## config.mk

```make
export PLATFORM = ihp-sg13g2
export DESIGN_NAME = run_dump_ctrl_flat
export DESIGN_NICKNAME = d
export VERILOG_FILES = /design/src/rtl/run_dump_ctrl_if.sv /design/src/rtl/run_dump_ctrl.sv /design/src/flat_wrapper.sv
export SDC_FILE = /design/constraint.sdc
export NUM_CORES = 1
export LEC_CHECK = 0
export BUFFER_PORTS_ARGS = -buffer_cell sg13g2_buf_2
export CORE_ASPECT_RATIO = 0.7
export CORE_UTILIZATION = 55
export CTS_CLUSTER_DIAMETER = 40
export DETAILED_ROUTE_END_ITERATION = 16
export GPL_TIMING_DRIVEN = 0
export PLACE_DENSITY = 0.87
export SYNTH_ARGS = -nofsm -noshare
export SYNTH_HDL_FRONTEND = slang
export SYNTH_SLANG_ARGS = --single-unit
```

## constraint.sdc

```tcl
create_clock -name clk -period 3.1 [get_ports clk]
set_clock_uncertainty 0.1 [all_clocks]
set_input_delay 0.31 -clock clk [delete_from_list [all_inputs] [get_ports clk]]
set_output_delay 0.31 -clock clk [all_outputs]
set_load 0.01 [all_outputs]
```

## src/rtl/run_dump_ctrl_if.sv

```systemverilog
// Bundles the run/dump controller's core-control, register/memory read and
// dump-stream signals; master is the controller side, slave the environment.
interface run_dump_ctrl_if #(
  parameter int DATA_WIDTH = 16,
  parameter int ADDR_WIDTH = 16,
  parameter int REG_COUNT  = 8
);
  localparam int REG_AW = (REG_COUNT > 1) ? $clog2(REG_COUNT) : 1;

  logic                  start;
  logic                  halt_req;
  logic                  core_reset;
  logic                  core_run;
  logic [REG_AW-1:0]     reg_rd_addr;
  logic [DATA_WIDTH-1:0] reg_rd_data;
  logic [ADDR_WIDTH-1:0] mem_rd_addr;
  logic [DATA_WIDTH-1:0] mem_rd_data;
  logic                  dump_valid;
  logic                  dump_ready;
  logic [DATA_WIDTH-1:0] dump_data;
  logic                  dump_is_mem;
  logic                  dump_last;
  logic [31:0]           cycle_count;
  logic                  done;
  logic                  halted_early;

  modport master (
    input  start, halt_req, reg_rd_data, mem_rd_data, dump_ready,
    output core_reset, core_run, reg_rd_addr, mem_rd_addr, dump_valid,
           dump_data, dump_is_mem, dump_last, cycle_count, done, halted_early
  );

  modport slave (
    output start, halt_req, reg_rd_data, mem_rd_data, dump_ready,
    input  core_reset, core_run, reg_rd_addr, mem_rd_addr, dump_valid,
           dump_data, dump_is_mem, dump_last, cycle_count, done, halted_early
  );
endinterface

```

## src/rtl/run_dump_ctrl.sv

```systemverilog
// Run controller: holds the core in reset, lets it run for a bounded number of
// cycles (or until it halts), then streams register and memory contents out.
module run_dump_ctrl #(
  parameter int DATA_WIDTH     = 16,
  parameter int ADDR_WIDTH     = 16,
  parameter int REG_COUNT      = 8,
  parameter int MEM_DUMP_COUNT = 10,
  parameter int RESET_CYCLES   = 2,
  parameter int RUN_CYCLES     = 50,
  parameter bit AUTO_START     = 1'b0
) (
  input logic             clk,
  input logic             reset,
  run_dump_ctrl_if.master bus
);

  localparam int REG_AW    = (REG_COUNT > 1) ? $clog2(REG_COUNT) : 1;
  localparam int MAX_WORDS = (REG_COUNT > MEM_DUMP_COUNT) ? REG_COUNT : MEM_DUMP_COUNT;
  localparam int IDX_W     = $clog2(MAX_WORDS + 1);
  localparam int HOLD_W    = $clog2(RESET_CYCLES + 1);

  typedef enum logic [2:0] {
    IDLE, RESET_HOLD, RUN, DUMP_REG, DUMP_MEM, DONE
  } state_t;

  state_t            state_q, state_d;
  logic [HOLD_W-1:0] holdCnt_q, holdCnt_d;
  logic [IDX_W-1:0]  idx_q, idx_d;
  logic [31:0]       cycleCount_q, cycleCount_d;
  logic              haltedEarly_q, haltedEarly_d;
  logic              dumping, accept, regLast, memLast, launch;

  assign dumping = (state_q == DUMP_REG) || (state_q == DUMP_MEM);
  assign accept  = dumping && bus.dump_ready;
  assign regLast = (idx_q == IDX_W'(REG_COUNT - 1));
  assign memLast = (idx_q == IDX_W'(MEM_DUMP_COUNT - 1));
  assign launch  = ((state_q == IDLE) && (bus.start || AUTO_START)) ||
                   ((state_q == DONE) && bus.start);

  always_ff @(posedge clk or negedge reset) begin
    if (!reset) begin
      state_q       <= IDLE;
      holdCnt_q     <= '0;
      idx_q         <= '0;
      cycleCount_q  <= '0;
      haltedEarly_q <= 1'b0;
    end else begin
      state_q       <= state_d;
      holdCnt_q     <= holdCnt_d;
      idx_q         <= idx_d;
      cycleCount_q  <= cycleCount_d;
      haltedEarly_q <= haltedEarly_d;
    end
  end

  always_comb begin
    state_d       = state_q;
    holdCnt_d     = holdCnt_q;
    idx_d         = idx_q;
    cycleCount_d  = cycleCount_q;
    haltedEarly_d = haltedEarly_q;
    case (state_q)
      RESET_HOLD: begin
        if (holdCnt_q == HOLD_W'(RESET_CYCLES - 1)) state_d = RUN;
        else                                        holdCnt_d = holdCnt_q + 1'b1;
      end
      RUN: begin
        // A halt on the final budgeted cycle still counts as an early halt.
        cycleCount_d = cycleCount_q + 32'd1;
        if (bus.halt_req) begin
          haltedEarly_d = 1'b1;
          state_d       = DUMP_REG;
          idx_d         = '0;
        end else if (cycleCount_q == 32'(RUN_CYCLES - 1)) begin
          state_d = DUMP_REG;
          idx_d   = '0;
        end
      end
      DUMP_REG: begin
        if (accept) begin
          if (regLast) begin
            idx_d   = '0;
            state_d = (MEM_DUMP_COUNT == 0) ? DONE : DUMP_MEM;
          end else begin
            idx_d = idx_q + 1'b1;
          end
        end
      end
      DUMP_MEM: begin
        if (accept) begin
          if (memLast) state_d = DONE;
          else         idx_d   = idx_q + 1'b1;
        end
      end
      IDLE, DONE: ;
      default: state_d = IDLE;
    endcase
    if (launch) begin
      state_d       = RESET_HOLD;
      holdCnt_d     = '0;
      idx_d         = '0;
      cycleCount_d  = '0;
      haltedEarly_d = 1'b0;
    end
  end

  always_comb begin
    bus.core_reset   = (state_q == IDLE) || (state_q == RESET_HOLD);
    bus.core_run     = (state_q == RUN);
    bus.done         = (state_q == DONE);
    bus.cycle_count  = cycleCount_q;
    bus.halted_early = haltedEarly_q;
    bus.dump_valid   = dumping;
    bus.dump_data    = {DATA_WIDTH{1'b0}};
    bus.dump_is_mem  = 1'b0;
    bus.dump_last    = 1'b0;
    bus.reg_rd_addr  = '0;
    bus.mem_rd_addr  = '0;
    case (state_q)
      DUMP_REG: begin
        bus.reg_rd_addr = REG_AW'(idx_q);
        bus.dump_data   = bus.reg_rd_data;
        bus.dump_last   = (MEM_DUMP_COUNT == 0) && regLast;
      end
      DUMP_MEM: begin
        bus.mem_rd_addr = ADDR_WIDTH'(idx_q);
        bus.dump_data   = bus.mem_rd_data;
        bus.dump_is_mem = 1'b1;
        bus.dump_last   = memLast;
      end
      default: ;
    endcase
  end

endmodule

```

## src/flat_wrapper.sv

```systemverilog
// flat-port wrapper written by rule: the top's interface ports become plain ports
module run_dump_ctrl_flat 
#(
  parameter int DATA_WIDTH     = 16,
  parameter int ADDR_WIDTH     = 16,
  parameter int REG_COUNT      = 8,
  parameter int MEM_DUMP_COUNT = 10,
  parameter int RESET_CYCLES   = 2,
  parameter int RUN_CYCLES     = 50,
  parameter bit AUTO_START     = 1'b0
)
  (clk, reset, bus_start, bus_halt_req, bus_reg_rd_data, bus_mem_rd_data, bus_dump_ready, bus_core_reset, bus_core_run, bus_reg_rd_addr, bus_mem_rd_addr, bus_dump_valid, bus_dump_data, bus_dump_is_mem, bus_dump_last, bus_cycle_count, bus_done, bus_halted_early);
  run_dump_ctrl_if #(.DATA_WIDTH(DATA_WIDTH), .ADDR_WIDTH(ADDR_WIDTH), .REG_COUNT(REG_COUNT)) bus_i ();
  input logic clk;
  input logic reset;
  input wire logic [$bits(bus_i.start)-1:0] bus_start;
  input wire logic [$bits(bus_i.halt_req)-1:0] bus_halt_req;
  input wire logic [$bits(bus_i.reg_rd_data)-1:0] bus_reg_rd_data;
  input wire logic [$bits(bus_i.mem_rd_data)-1:0] bus_mem_rd_data;
  input wire logic [$bits(bus_i.dump_ready)-1:0] bus_dump_ready;
  output wire logic [$bits(bus_i.core_reset)-1:0] bus_core_reset;
  output wire logic [$bits(bus_i.core_run)-1:0] bus_core_run;
  output wire logic [$bits(bus_i.reg_rd_addr)-1:0] bus_reg_rd_addr;
  output wire logic [$bits(bus_i.mem_rd_addr)-1:0] bus_mem_rd_addr;
  output wire logic [$bits(bus_i.dump_valid)-1:0] bus_dump_valid;
  output wire logic [$bits(bus_i.dump_data)-1:0] bus_dump_data;
  output wire logic [$bits(bus_i.dump_is_mem)-1:0] bus_dump_is_mem;
  output wire logic [$bits(bus_i.dump_last)-1:0] bus_dump_last;
  output wire logic [$bits(bus_i.cycle_count)-1:0] bus_cycle_count;
  output wire logic [$bits(bus_i.done)-1:0] bus_done;
  output wire logic [$bits(bus_i.halted_early)-1:0] bus_halted_early;
  assign bus_i.start = bus_start;
  assign bus_i.halt_req = bus_halt_req;
  assign bus_i.reg_rd_data = bus_reg_rd_data;
  assign bus_i.mem_rd_data = bus_mem_rd_data;
  assign bus_i.dump_ready = bus_dump_ready;
  assign bus_core_reset = bus_i.core_reset;
  assign bus_core_run = bus_i.core_run;
  assign bus_reg_rd_addr = bus_i.reg_rd_addr;
  assign bus_mem_rd_addr = bus_i.mem_rd_addr;
  assign bus_dump_valid = bus_i.dump_valid;
  assign bus_dump_data = bus_i.dump_data;
  assign bus_dump_is_mem = bus_i.dump_is_mem;
  assign bus_dump_last = bus_i.dump_last;
  assign bus_cycle_count = bus_i.cycle_count;
  assign bus_done = bus_i.done;
  assign bus_halted_early = bus_i.halted_early;
  run_dump_ctrl #(.DATA_WIDTH(DATA_WIDTH), .ADDR_WIDTH(ADDR_WIDTH), .REG_COUNT(REG_COUNT), .MEM_DUMP_COUNT(MEM_DUMP_COUNT), .RESET_CYCLES(RESET_CYCLES), .RUN_CYCLES(RUN_CYCLES), .AUTO_START(AUTO_START)) u_core (.clk(clk), .reset(reset), .bus(bus_i));
endmodule
```

======== After elaboration in Yosys (flattened, before gate mapping) ========
Cells that the tools add are included.
operators by class
  add/subtract/negate cells ............... 3
  equality and inequality tests ........... 18
  muxes and demuxes ....................... 30
  reductions and logical operators ........ 16
operator list
  kind                                                                    number
  32-bit 2-to-1 mux                                                       2
  32-bit by 1-bit adder with 32-bit output, second input constant         1
  32-bit by 6-bit equality test with 1-bit output, second input constant  1
  4-bit 2-to-1 mux                                                        8
  16-bit one-hot mux with 2 select lines                                  1
  3-bit 2-to-1 mux                                                        9
  3-bit by 1-bit != test with 1-bit output, second input constant         5
  3-bit one-hot mux with 5 select lines                                   1
  4-bit one-hot mux with 3 select lines                                   1
  7-bit AND reduction                                                     1
  3-bit by 2-bit equality test with 1-bit output, second input constant   2
  3-bit equality test, second input constant                              2
  2-bit 2-to-1 mux                                                        3
  2-bit nonzero test                                                      3
  1-bit 2-to-1 mux                                                        5
  5-bit AND reduction                                                     1
  4-bit by 1-bit adder with 4-bit output, second input constant           1
  4-bit by 3-bit equality test with 1-bit output, second input constant   1
  4-bit equality test, second input constant                              1
  2-bit by 1-bit != test with 1-bit output, second input constant         2
  4-bit by 2-bit != test with 1-bit output, second input constant         1
  2-bit AND reduction                                                     2
  4-bit nonzero test                                                      1
  3-bit by 1-bit equality test with 1-bit output, second input constant   1
  other kinds (7)                                                         11
storage, ports and cells
  flip-flop bits (word level) ............. 42
  bits of input ports ..................... 37
  output and inout port bits .............. 74
  logic and storage cells ................. 72

======== Logic depth before layout (Yosys ltp) ========
  word-level depth ........................ 6
  mapped depth ............................ 8
  mapped depth without buffers ............ 6

======== Least setup slack after synthesis ========
No wires, ideal clock.
  path kind ............................... register -> register
  start point ............................. register u_core.cycleCount_q[8] (netlist: u_core.bus.cycle_count[8])
  end point ............................... register u_core.cycleCount_q[28] (netlist: u_core.bus.cycle_count[28])
  library setup time ...................... 122 ps
  data arrival time ....................... 1246 ps
  data required time ...................... 2878 ps
  slack ................................... 1632 ps
  stages on the path, launching flop included .. 7
  buffers on the path ..................... 1
  clock period less this slack ............ 1468 ps
  cell sequence ........................... dfrbpq_1 -> and3_1 -> buf_8 -> nand4_1 -> or4_1 -> nor3_2 -> mux2_1
between the ends
  word-level cells in the longest chain between the ends .. 3
RTL lines
  element                                   RTL line             source
  from (decl)                               run_dump_ctrl.sv:29  logic [31:0] cycleCount_q, cycleCount_d;
  from (signal assigned)                    run_dump_ctrl.sv:51  cycleCount_q <= cycleCount_d;
  32-bit by 1-bit adder with 32-bit output  run_dump_ctrl.sv:69  cycleCount_d = cycleCount_q + 32'd1;
  32-bit 2-to-1 mux                         run_dump_ctrl.sv:62  case (state_q)
  32-bit 2-to-1 mux                         run_dump_ctrl.sv:98  if (launch) begin
Every way passes these cells. The select of a mux whose other input is x is not followed.
A chain may end at the register's enable or synchronous reset.

======== Worst setup path in the final report ========
  start point ............................. register u_core.state_q[0]
  end point ............................... output bus_dump_data[8]
between the ends
  word-level cells in the longest chain between the ends .. 2
  elaborated cells between the ends (all ways) .. 3
  those cells by class .................... eq/ne (2); mux (1)
RTL lines
  element                                                                                RTL line              source
  from (decl)                                                                            run_dump_ctrl.sv:26   state_t state_q, state_d;
  from (signal assigned)                                                                 run_dump_ctrl.sv:48   state_q <= state_d;
  3-bit equality test or 3-bit by 2-bit equality test with 1-bit output (tied branches)  run_dump_ctrl.sv:119  case (state_q)
  16-bit one-hot mux with 2 select lines (*)                                             run_dump_ctrl.sv:119
  to (decl)                                                                              flat_wrapper.sv:26    output wire logic [$bits(bus_i.dump_data)-1:0] bus_dump_data;
Mark *: on every way between the ends. The rest lies on a longest branch, timed or not.

==> impl_results.md <==
- Outcome: complete, no violations
- Die area: 16920 sq um
- Number of tapcells: 0
- CP Launch Point: u_core.state_q[0]$_DFFE_PN0P_
- Vias per cell: 5.957
- CTS buffer count: 9
- Hold buffers post-CTS: 0
- Initial antenna violation count: 0
- Final hold violations: 0
- Clk buf depth: 2
- Ys Warns: 1
- Ratio of cells with drive above 1 in the final layout: 23.93%
- CTS Root Cell: buf_4
- Mapped cell area: 4928 sq um
- Starting DRC count in detailed routing: 171
- Setup TNS Final: 0 ps
- Setup bufs post-CTS: 0
- Post-synthesis simple-gate area fraction: 29.64%
- First-pass GRT wire length: 18.98 mm
- Hold path cells: 2
- Syn-to-layout area delta: 26.51%
- Commonest non-fill, non-tap cell in the layout: buf_2
- WL/cell: 25.07 um
- Cell accounting for the most synthesized area: dfrbpq_1
- Worst setup EP type: primary output
- Initial DRT Pass Iterations: 4
- ANT nets after route: 0
- Metal3 WL post-DR: 5.337 mm
- IO Port Bufs: 98
- Fillers: 404
- Slew Limit Fails: 0
- Max_cap viols: 0
- RSZ-0062 raised after global routing: false
- Top cells by area, synth: dfrbpq_1 42%, nor2_1 5.3%, a22oi_1 4.6%
- WL Metal2: 6.378 mm
- WHS Endpoint: u_core.holdCnt_q[1]$_DFFE_PN0P_
- Global Route Usage Sum: 9.894%
- Reg2Reg Launch Point: u_core.state_q[0]$_DFFE_PN0P_
- Clock sink count: 42
- Leading cell types in the layout, fill and taps excluded: 100 x buf_2, 50 x buf_1, 42 x dfrbpq_1
- Largest net degree at the start of global routing: 9
- Initial core utilization: 57.79%
- Fmax: 459.2 MHz
- Seq/Total Area, Yosys: 41.76%
- Tcrit/Tclk final: 70.24%
- Vias in the first global route: 2955
- DRT Wirelength: 12.26 mm
- Setup ws final: 922.4 ps
- HPWL after detailed placement: 10.19 mm
- Syn avg cell area: 14.45 sq um
- Rows: 20
- Place WS: 1147 ps
- Pins over their fanout limit: 0
- Peak supply drop: 5.419 mV
- # DRC: 0
- Cell area after layout: 6234 sq um
- Hold Crit Class: reg -> reg
- P_leak: 178.0 nW
- Hold path start: u_core.holdCnt_q[1]$_DFFE_PN0P_
- Clock-pin transition on the worst setup and hold timing paths: 40 ps
- Total number of vias: 2913
- RePlAce Congestion: 0.5205
- H-tree levels: 3
- IO Pins: 111
- Largest family of logic cells by synthesized area: simple AND/OR/NAND/NOR gates
- Final setup viols: 0
- Worst hold margin: 188.4 ps
- Worst Path Max Fanout: 8
- Xor/xnor share of the synthesized area: 5.597%
- PD cells: 305.1 nW/um^2
- Compound-Gate Fraction of Synth Area: 12.47%
- Slew headroom: 87.99%
- CTS tree: built
- Worst R2R End: u_core.bus.cycle_count[22]$_DFFE_PN0P_
- Gate Count Post-Synth: 341
- Total grt overflow: 0
- Fraction of synthesized area in multiplexers: 1.841%
- Die Wd: 148.1 um
- Critical Path AT: 1770 ps
- Worst Path Required: 2690 ps
- Post-synth top area share: 41.76%
- Seq cells post-synth: 42
- Element type at the critical path start: register
- # diodes: 0
- Post-CTS sizing: 0
- Die H: 114.2 um
- Final Util: 73.11%
- Worst r2r path cells: 10
- Core ar.: 8528 sq um
- Total Nets Final: 522
- Area after DPL: 6071 sq um
- Metal4 wire len: 543 um
- Fin crit period: 2178 ps
- Netlist cell types: 33
- Least-Margin Pin Slew: 301.2 ps
- R2R Setup Slk: 1140 ps
- Worst-skew pair later-pin latency: 230 ps
- Critical path class: reg -> out
cell families after synthesis:
family,Yosys count
flip-flops,42
XOR/XNOR,19
buffers and inverters,64
other,1
multiplexers,5
AND/OR/NAND/NOR,152
AO/OA/AOI/OAI,58
routing by layer:
metal	GRT usage [%]	vias up	share of wire, %
Metal1	-	1485	-
Metal2	25.15	1320	52
Metal3	15.67	108	44
Metal4	0.02832	0	4.4
Metal5	0	-	0
metrics by stage:
step / std cells / power, mW
4_1_cts: 489 / 1.903
5_1_grt: 489 / 2.006
3_3_place_gp: 450 / 1.617
2_1_floorplan: 352 / 1.369
6_report: 489 / 1.902
3_5_place_dp: 474 / 1.670
worst max-delay path, stage by stage (launching register included):
cell and delay (ps):
dfrbpq_1 170, buf_1 70, buf_1 150, nor2b_1 220, and2_1 130, buf_1 70
buf_1 160, buf_1 140, buf_1 180, a22oi_1 110, inv_1 60, buf_2 90
flip-flops by register name, indices dropped and copies added (netlist names):
name and cells:
u_core.state_q 3, u_core.holdCnt_q 2, u_core.bus.halted_early 1, u_core.bus.cycle_count 32, u_core.idx_q 4
Yosys cell counts (all sizes together):
| cell type | number |
|---|---|
| and4 | 3 |
| xor2 | 5 |
| nand4 | 7 |
| a21oi | 13 |
| and2 | 9 |
| a21o | 8 |
| nand2b | 6 |
| xnor2 | 14 |
| nand3b | 5 |
| or3 | 2 |
| nand2 | 16 |
| tielo | 1 |
| nor2b | 8 |
| a221oi | 4 |
| dfrbpq | 42 |
| or2 | 2 |
| and3 | 8 |
| buf | 29 |
| inv | 35 |
| mux2 | 5 |
| nor3 | 17 |
| or4 | 2 |
| nor2 | 36 |
| o21ai | 12 |
| nor4 | 16 |
| nand3 | 15 |
| a22oi | 21 |
area by class of cell:
cell class / count / area [sq um] / area share [%]
multi-input cells: 234 / 2442 / 39.17
flip-flops and latches: 42 / 2058 / 33.00
repair buffers: 122 / 1063 / 17.05
plain buffers: 29 / 230.4 / 3.696
inverters: 35 / 190.5 / 3.056
clock buffers: 9 / 130.6 / 2.095
tie cells: 12 / 87.09 / 1.397
clock inverters: 6 / 32.66 / 0.5239
where the power goes:
part	internal, mW	total, mW	switching [mW]
clock network	0.112	0.232	0.119
logic	0.296	0.681	0.385
registers	0.899	0.989	0.0898
total	1.31	1.90	0.594
how the worst max path moves through the flow:
stage,endpoint,cells past startpoint
6_report,bus_dump_data[8],11
5_1_grt,bus_dump_data[8],11
4_1_cts,bus_dump_data[8],11
3_5_place_dp,u_core.bus.cycle_count[4]$_DFFE_PN0P_,9
3_3_place_gp,bus_dump_data[8],8
2_1_floorplan,u_core.bus.cycle_count[28]$_DFFE_PN0P_,6
No activity file was read; power rests on OpenSTA's default activity.
